<file path="config.mk">
export PLATFORM = asap7
export DESIGN_NAME = student_fir_scheduler
export DESIGN_NICKNAME = d
export VERILOG_FILES = /design/src/rtl/student_fir_scheduler.sv
export SDC_FILE = /design/constraint.sdc
export NUM_CORES = 1
export LEC_CHECK = 0
export ABC_AREA = 1
export BUFFER_PORTS_ARGS = -buffer_cell BUFx2_ASAP7_75t_R
export CAP_MARGIN = 30
export CORE_MARGIN = 1.5
export CORE_UTILIZATION = 55
export CORNER = BC
export DETAILED_ROUTE_END_ITERATION = 8
export PLACE_DENSITY = 0.78
export SYNTH_ARGS = -nofsm -noshare
export SYNTH_HDL_FRONTEND = slang
export SYNTH_SLANG_ARGS = --single-unit
</file>
<file path="constraint.sdc">
# times in ps, capacitances in fF
create_clock -name clk_i -period 1119 [get_ports clk_i]
set_clock_uncertainty 15 [all_clocks]
set_input_delay 55.95 -clock clk_i [delete_from_list [all_inputs] [get_ports clk_i]]
set_output_delay 55.95 -clock clk_i [all_outputs]
set_load 10 [all_outputs]
</file>
<file path="src/rtl/student_fir_scheduler.sv">
// student_fir_scheduler: sequences a daisy-chained bank of student_fir cores.
// One strobe per accepted sample, gathers every core's done pulse, adds the
// partial results one core per cycle, then scales and saturates the sum.
// Optional feature macro: STUDENT_FIR_SCHED_OVERRUN_CNT_EN enables the
// dropped-sample counter; without it overrun_cnt_o is tied to zero.
module student_fir_scheduler #(
  parameter int NUM_FIR           = 4,
  parameter int DATA_SIZE         = 16,
  parameter int DATA_SIZE_FIR_OUT = 32,
  parameter int DATA_SIZE_OUT     = 24,
  parameter int OUT_SHIFT         = 8,
  parameter int TIMEOUT_CYCLES    = 4096
) (
  input  logic                                   clk_i,
  input  logic                                   rst_ni,
  input  logic                                   sample_valid_i,
  input  logic [DATA_SIZE-1:0]                   sample_i,
  output logic                                   fir_strobe_o,
  output logic [DATA_SIZE-1:0]                   fir_sample_o,
  input  logic [NUM_FIR-1:0]                     fir_done_i,
  input  logic [NUM_FIR*DATA_SIZE_FIR_OUT-1:0]   fir_y_i,
  output logic                                   y_valid_o,
  output logic [DATA_SIZE_OUT-1:0]               y_o,
  output logic                                   busy_o,
  output logic                                   timeout_o,
  input  logic                                   clear_i,
  output logic [15:0]                            overrun_cnt_o
);

  // Accumulator carries enough headroom that summing every core never wraps.
  localparam int ACC_W = DATA_SIZE_FIR_OUT + $clog2(NUM_FIR) + 1;
  localparam int IDX_W = (NUM_FIR > 1) ? $clog2(NUM_FIR) : 1;
  localparam int WD_W  = $clog2(TIMEOUT_CYCLES + 1);

  typedef enum logic [2:0] {
    ST_IDLE,
    ST_STROBE,
    ST_WAIT,
    ST_SUM,
    ST_OUT
  } state_t;

  state_t                               state_q, state_d;
  logic [DATA_SIZE-1:0]                 sample_q, sample_d;
  logic [NUM_FIR-1:0]                   mask_q, mask_d;
  logic [NUM_FIR*DATA_SIZE_FIR_OUT-1:0] snap_q, snap_d;
  logic [IDX_W-1:0]                     idx_q, idx_d;
  logic [ACC_W-1:0]                     acc_q, acc_d;
  logic [WD_W-1:0]                      wd_q, wd_d;
  logic [DATA_SIZE_OUT-1:0]             y_q, y_d;
  logic                                 timeout_q, timeout_d;
  logic                                 timeout_set;
  logic [NUM_FIR-1:0]                   mask_all;

  // Shift the unsigned sum down, then clamp anything wider than the output.
  function automatic logic [DATA_SIZE_OUT-1:0] sat_scale(input logic [ACC_W-1:0] acc);
    logic [ACC_W-1:0] r;
    r = acc >> OUT_SHIFT;
    if ((r >> DATA_SIZE_OUT) != '0) sat_scale = '1;
    else                            sat_scale = r[DATA_SIZE_OUT-1:0];
  endfunction

  // Next-state and datapath updates for the sequencing FSM.
  always_comb begin
    state_d     = state_q;
    sample_d    = sample_q;
    mask_d      = mask_q;
    snap_d      = snap_q;
    idx_d       = idx_q;
    acc_d       = acc_q;
    wd_d        = wd_q;
    y_d         = y_q;
    timeout_set = 1'b0;
    mask_all    = mask_q | fir_done_i;
    case (state_q)
      ST_IDLE: begin
        if (sample_valid_i) begin
          sample_d = sample_i;
          mask_d   = '0;
          wd_d     = '0;
          state_d  = ST_STROBE;
        end
      end
      ST_STROBE: begin
        // A done pulse coinciding with the strobe cycle must not be lost.
        mask_d  = mask_all;
        state_d = ST_WAIT;
      end
      ST_WAIT: begin
        mask_d = mask_all;
        if (&mask_all) begin
          snap_d  = fir_y_i;
          idx_d   = '0;
          acc_d   = '0;
          state_d = ST_SUM;
        end else begin
          wd_d = wd_q + WD_W'(1);
          if (wd_d == WD_W'(TIMEOUT_CYCLES)) begin
            timeout_set = 1'b1;
            state_d     = ST_IDLE;
          end
        end
      end
      ST_SUM: begin
        acc_d = acc_q + ACC_W'(snap_q[int'(idx_q)*DATA_SIZE_FIR_OUT +: DATA_SIZE_FIR_OUT]);
        if (idx_q == IDX_W'(NUM_FIR - 1)) begin
          y_d     = sat_scale(acc_d);
          state_d = ST_OUT;
        end else begin
          idx_d = idx_q + IDX_W'(1);
        end
      end
      ST_OUT: begin
        state_d = ST_IDLE;
      end
      default: state_d = ST_IDLE;
    endcase
    timeout_d = clear_i ? 1'b0 : (timeout_q | timeout_set);
  end

  // State and datapath registers; reset discards any in-flight work.
  always_ff @(posedge clk_i or negedge rst_ni) begin
    if (!rst_ni) begin
      state_q   <= ST_IDLE;
      sample_q  <= '0;
      mask_q    <= '0;
      idx_q     <= '0;
      acc_q     <= '0;
      wd_q      <= '0;
      y_q       <= '0;
      timeout_q <= 1'b0;
    end else begin
      state_q   <= state_d;
      sample_q  <= sample_d;
      mask_q    <= mask_d;
      idx_q     <= idx_d;
      acc_q     <= acc_d;
      wd_q      <= wd_d;
      y_q       <= y_d;
      timeout_q <= timeout_d;
    end
  end

  // Snapshot of the core outputs is only read after being loaded, so no reset.
  always_ff @(posedge clk_i) begin
    snap_q <= snap_d;
  end

`ifdef STUDENT_FIR_SCHED_OVERRUN_CNT_EN
  logic [15:0] ovr_q, ovr_d;
  logic        drop;

  // Count samples refused while busy; clear wins, count saturates.
  always_comb begin
    drop  = sample_valid_i && (state_q != ST_IDLE);
    ovr_d = ovr_q;
    if (clear_i)                          ovr_d = '0;
    else if (drop && (ovr_q != 16'hFFFF)) ovr_d = ovr_q + 16'd1;
  end

  // Overrun counter register.
  always_ff @(posedge clk_i or negedge rst_ni) begin
    if (!rst_ni) ovr_q <= '0;
    else         ovr_q <= ovr_d;
  end

  assign overrun_cnt_o = ovr_q;
`else
  assign overrun_cnt_o = '0;
`endif

  assign fir_strobe_o = (state_q == ST_STROBE);
  assign fir_sample_o = sample_q;
  assign y_valid_o    = (state_q == ST_OUT);
  assign y_o          = y_q;
  assign busy_o       = (state_q != ST_IDLE);
  assign timeout_o    = timeout_q;

endmodule
</file>
Word level (Yosys, flattened, before mapping). Cells that the tools add are included.

Register bits after elaboration: 226. Input bits: 152. Output and inout port bits: 60. Logic and storage cells: 63.

Add/sub/neg operators: 3. Equality and inequality tests: 12. Shifts and indexed selects: 1. Muxes and demuxes: 20. Bitwise operators: 2. Reduce and logical (&&, ||, !) cells: 16.

Operator list (number): variable part select 128 x 8 -> 32 bit (1); case mux 35 bit (2 select lines) (1); adder 35 x 32 -> 35 bit (1); 2-to-1 mux 35 bit (1); nonzero test 35 bit (1); 2-to-1 mux 13 bit (2); case mux 13 bit (2 select lines) (1); 2-to-1 mux 24 bit (1); adder 13 x 1 -> 13 bit (second input constant) (1); == test 13 bit (second input constant) (1); 2-to-1 mux 3 bit (4); case mux 3 bit (4 select lines) (1); != test 2 bit (second input constant) (5); AND reduction 3 bit (3); case mux 4 bit (2 select lines) (1); AND reduction 2 bit (4); == test 3 x 2 -> 1 bit (second input constant) (2); nonzero test 2 bit (3); AND reduction 5 bit (1); 2-to-1 mux 1 bit (4); 2-to-1 mux 2 bit (2); 2-to-1 mux 4 bit (1); bitwise OR 4 bit (1); case mux 2 bit (2 select lines) (1); other kinds (10) (10).

Longest topological paths before layout.
Depth after elaboration: 7. Depth in mapped cells: 22. Depth with buffers taken out: 18.

Least setup slack after synthesis. No wires, ideal clock.

Path type: flip-flop to flip-flop. From: reg idx_q[0]. To: reg y_q[10] (netlist: y_o[10]). Setup time: 15.2 ps. Data arrival time: 365.1 ps. Data required time: 1088.8 ps. Path slack: 723.7 ps. Stages on the path, launching flop included: 23. Path buffers: 4. Period minus slack after synthesis: 395.3 ps. Cells stage by stage: DFFASRHQNx1 > BUFx12f > INVx11 > BUFx12f > BUFx3 > NAND2x1 > AOI21x1 > OAI21x1 > INVx1 > FAx1 > INVx1 > NAND3x1 > OAI21x1 > INVx1 > OAI21x1 > NAND2x1 > AOI21x1 > OAI21x1 > NOR2x2 > OAI21x1 > NOR2x2 > BUFx12f > AOI21x1.

Cells in the longest elaborated chain, start to end: 4. Elaborated cells on any way between the ends: 6. Those cells by class: add/sub (1); eq/ne (1); shift (1); mux (1); reduce/logical (2).

RTL lines: from (decl) (line 47) `logic [IDX_W-1:0] idx_q, idx_d;`; from (signal assigned) (line 136) `idx_q <= idx_d;`; variable part select 128 x 8 -> 32 bit (line 105) `acc_d = acc_q + ACC_W'(snap_q[int'(idx_q)*DATA_SIZE_FIR_OUT +: DATA_SIZE_FIR_OUT]);`; adder 35 x 32 -> 35 bit (line 105); nonzero test 35 bit (line 59) `if ((r >> DATA_SIZE_OUT) != '0) sat_scale = '1;`; 2-to-1 mux 24 bit (line 59); to (signal assigned) (line 139) `y_q <= y_d;`; to (decl) (line 50) `logic [DATA_SIZE_OUT-1:0] y_q, y_d;`.

Several ways; a longest one is shown, not always the timed one. A chain may end at the register's enable or synchronous reset.

Worst setup path after layout.
From: reg state_q[1]. To: reg acc_q[8].

Cells in the longest elaborated chain, start to end: 3. Elaborated cells on any way between the ends: 6. Those cells by class: eq/ne (3); mux (1); reduce/logical (2).

RTL lines: from (decl) (line 43) `state_t state_q, state_d;`; from (signal assigned) (line 133) `state_q <= state_d;`; == test 3 x 2 -> 1 bit (line 75) `case (state_q)`; != test 2 bit (no source line) or nonzero test 2 bit (tied branches); AND reduction 2 bit (no source line); to (signal assigned) (line 128) `acc_q <= '0;`; to (signal assigned) (line 137) `acc_q <= acc_d;`; to (decl) (line 48) `logic [ACC_W-1:0] acc_q, acc_d;`.

Several ways; a longest one is shown, not always the timed one.

==> run metrics <==
R2R depth=9; Min-Delay Path Class=input port to flop; layout cell share with drive strength beyond 1=30.64%; post-synthesis compound-gate area fraction=24.47%; CP dominant cell by count=INVx1; Antenna diodes=0; Rel. slew slack=30.42%; CP Data Required Time=roughly 1200 ps; Die Area=514.6 um^2; drt total wl=5.327 mm; adder-cell area share of the yosys netlist=0.09577%; max cap viols=0; row cnt=72; DR pass1 iterations=4; first-pass GRT wire length=~8 mm; CP cell instances=INVx1, AND3x2, AND2x2, INVx2, AND3x1, INVx1, AND3x1, INVx1, AO32x1; Max Buffers Root-to-Sink=3; sequential-to-total area share from yosys stat=about a third; port bufs=slightly below 200; main combinational cell family by area after synthesis=simple AND/OR/NAND/NOR gates; Netlist cell types=40; WP data arrival=681 ps; Synth Flop Type=DFFHQNx1; reg2reg setup slack=around 490 ps; Ys Warns=1; final setup fails=0; final core occ=67.17%; CP Launch Point=state_q[1]; most common cell after layout, fill and taps aside=BUFx2; most frequent cells in the layout=BUFx2, INVx1, AO21x1, NAND2x1, NOR2x1; via/cell ratio=6.944; worst r2r src=state_q[1]; syn_area_per_cell=0.1205 um^2; chip height=22.69 um; Worst R2R End=acc_q[8]; Final Instance Area=256.7 um^2; hpwl dp=~3.7 mm; DRC errors left=0; Cell Area, Placed=between 200 and 250 um^2; worst slew pin tran=222.7 ps; status=completed; Crit path depth=9; routability congestion estimate=0.5919; delay-heaviest family, CP=simple AND/OR/NAND/NOR gates; Initial Util=55.78%; Max Slew Vio Count=0; CP max-delay cell=AND3x1; peak supply drop=0.002873 V; PwrDens=slightly below 10000 nW/um^2; setup TNS=0 ps; Slowest Stage Delay on Critical Path=99 ps; Setup crit end=acc_q[8]; worst path bufs/invs=4; Core Area=approximately 380 um^2; Hold Violations, Final=0; WL/cell=between 2 and 2.5 um; H-tree depth=1; Async SR Flop Fraction=43.36%; worst hold slack=approximately 3.3 ps; Num CTS Buffers=26; synthesized area=213.1 um^2; initial DRC count=around 380; largest net degree at the start of global routing=75; Reg clk slew, reported paths=12 ps; Highest Clock Rate=between 1500 and 2000 MHz; Ports=approximately 210; die span in x=22.69 um; grt total ovfl=0; Final #Nets=about 2500; Tmin final=628.1 ps; Final Cycle Share=56.13%; Critical Path Source Type=flop; setup bufs post-CTS=0; Sink Count=226; unrepaired setup endpoints after global routing=no; post-synthesis xor/xnor area fraction=2.483%; Clock Latency Late Sink=77 ps; Simple-Gate Fraction of Synth Area=a little over a quarter; Total GRT Usage=12.15%; vias in the first global route=15960; total power after layout=2.490 mW; CTS root buf=BUFx4; worst-path fanout max=42; CTS tree=built; Detail Route Antenna Nets=0; Vias=17250; CP Capture Type=flop; Synth Instances=1769; Lkg Pwr=between 100 and 150 nW; type of the worst setup path=flop to flop; register bit total from synthesis=226; area delta synth->final=20.41%
==> worst min-delay path by stage <==
stage                 from    endpoint  slack (ps)  depth (start not counted)
3_5_place_dp       wd_q[7]     wd_q[7]          23                          1
6_report       fir_y_i[99]  snap_q[99]           3                          4
5_1_grt        fir_y_i[99]  snap_q[99]        0.06                          4
3_3_place_gp       wd_q[7]     wd_q[7]          23                          1
2_1_floorplan      wd_q[7]     wd_q[7]          22                          1
4_1_cts         fir_y_i[6]   snap_q[6]        0.02                          4
==> per-layer routing <==
layer  wire length [um]  vias up  global-route usage (%)
M4                  746      165                   3.814
M7                    0        -                       0
M1                    -     6651                       -
M5                  174        0                   2.338
M6                    0        0                       0
M3                 2589     1312                   25.02
M2                 1816     9120                   27.95
==> worst register-to-register path, stage by stage, from the launching register on <==
cell and delay [ps]:
DFFASRHQNx1 55, INVx1 26, AND3x2 60, AND2x2 82, INVx2 72, AND3x1 44
INVx1 27, AND3x1 99, INVx1 88, AO32x1 54
==> registers in the layout, summed over array words and instances (netlist names) <==
| register | cells |
|---|---|
| timeout_o | 1 |
| idx_q | 2 |
| acc_q | 35 |
| fir_sample_o | 16 |
| wd_q | 13 |
| state_q | 3 |
| mask_q | 4 |
| snap_q | 128 |
| y_o | 24 |
==> metrics by stage <==
stage / std cells / worst slack (ps)
global placement: 2125 / 491.8
global route: 2484 / 468.9
floorplan: 1881 / 723.7
finish: 2484 / 490.9
detailed placement: 2126 / 489.6
CTS: 2461 / 496.0
==> power by group <==
| group | total [mW] | switching [mW] | internal, mW |
|---|---|---|---|
| registers | 0.608 | 0.0800 | 0.528 |
| logic | 1.62 | 1.03 | 0.592 |
| clock network | 0.260 | 0.112 | 0.148 |
==> cell families (layout without fill, tap and decap cells) <==
| logic type | count (synthesis) | count (layout) |
|---|---|---|
| AND/OR/NAND/NOR | 606 | 606 |
| AO/OA/AOI/OAI | 496 | 496 |
| buffers and inverters | 405 | 864 |
| flip-flops | 226 | 226 |
| XOR/XNOR | 33 | 33 |
| other | 2 | 114 |
| adder cells (fa/ha/maj) | 1 | 1 |
==> what timing repair did <==
action                    4_1_cts  5_1_grt
hold buffers                  287       23
hold endpoints to repair      188       23
gates resized for setup         0        0
==> synthesized netlist by cell type (16+ instances only) <==
cell type    number  area (um^2)
AND2x2           31        2.712
AND3x1          150        13.12
AO21x1          208        18.20
AOI21x1         119        13.88
BUFx2            79        5.759
DFFASRHQNx1      98        37.15
DFFHQNx1        128        37.32
INVx1           292        12.77
NAND2x1         179        15.66
NAND2x2          16        2.333
NAND3x1          24        3.849
NOR2x1          171        14.96
NOR2x2           16        2.333
OA21x2           34        3.470
OAI21x1          89        10.38
XOR2x2           32        5.132
==> area by class of cell <==
class	instances	area, um^2
fill	1860	125.5
tie	114	4.986
tap	144	4.199
clock inverter	1	0.07290
sequential	226	74.47
timing repair buffer	514	37.84
multi-input combinational	1136	114.8
inverter	302	13.50
clock buffer	47	6.736
Power figures use the tool's default switching activity.
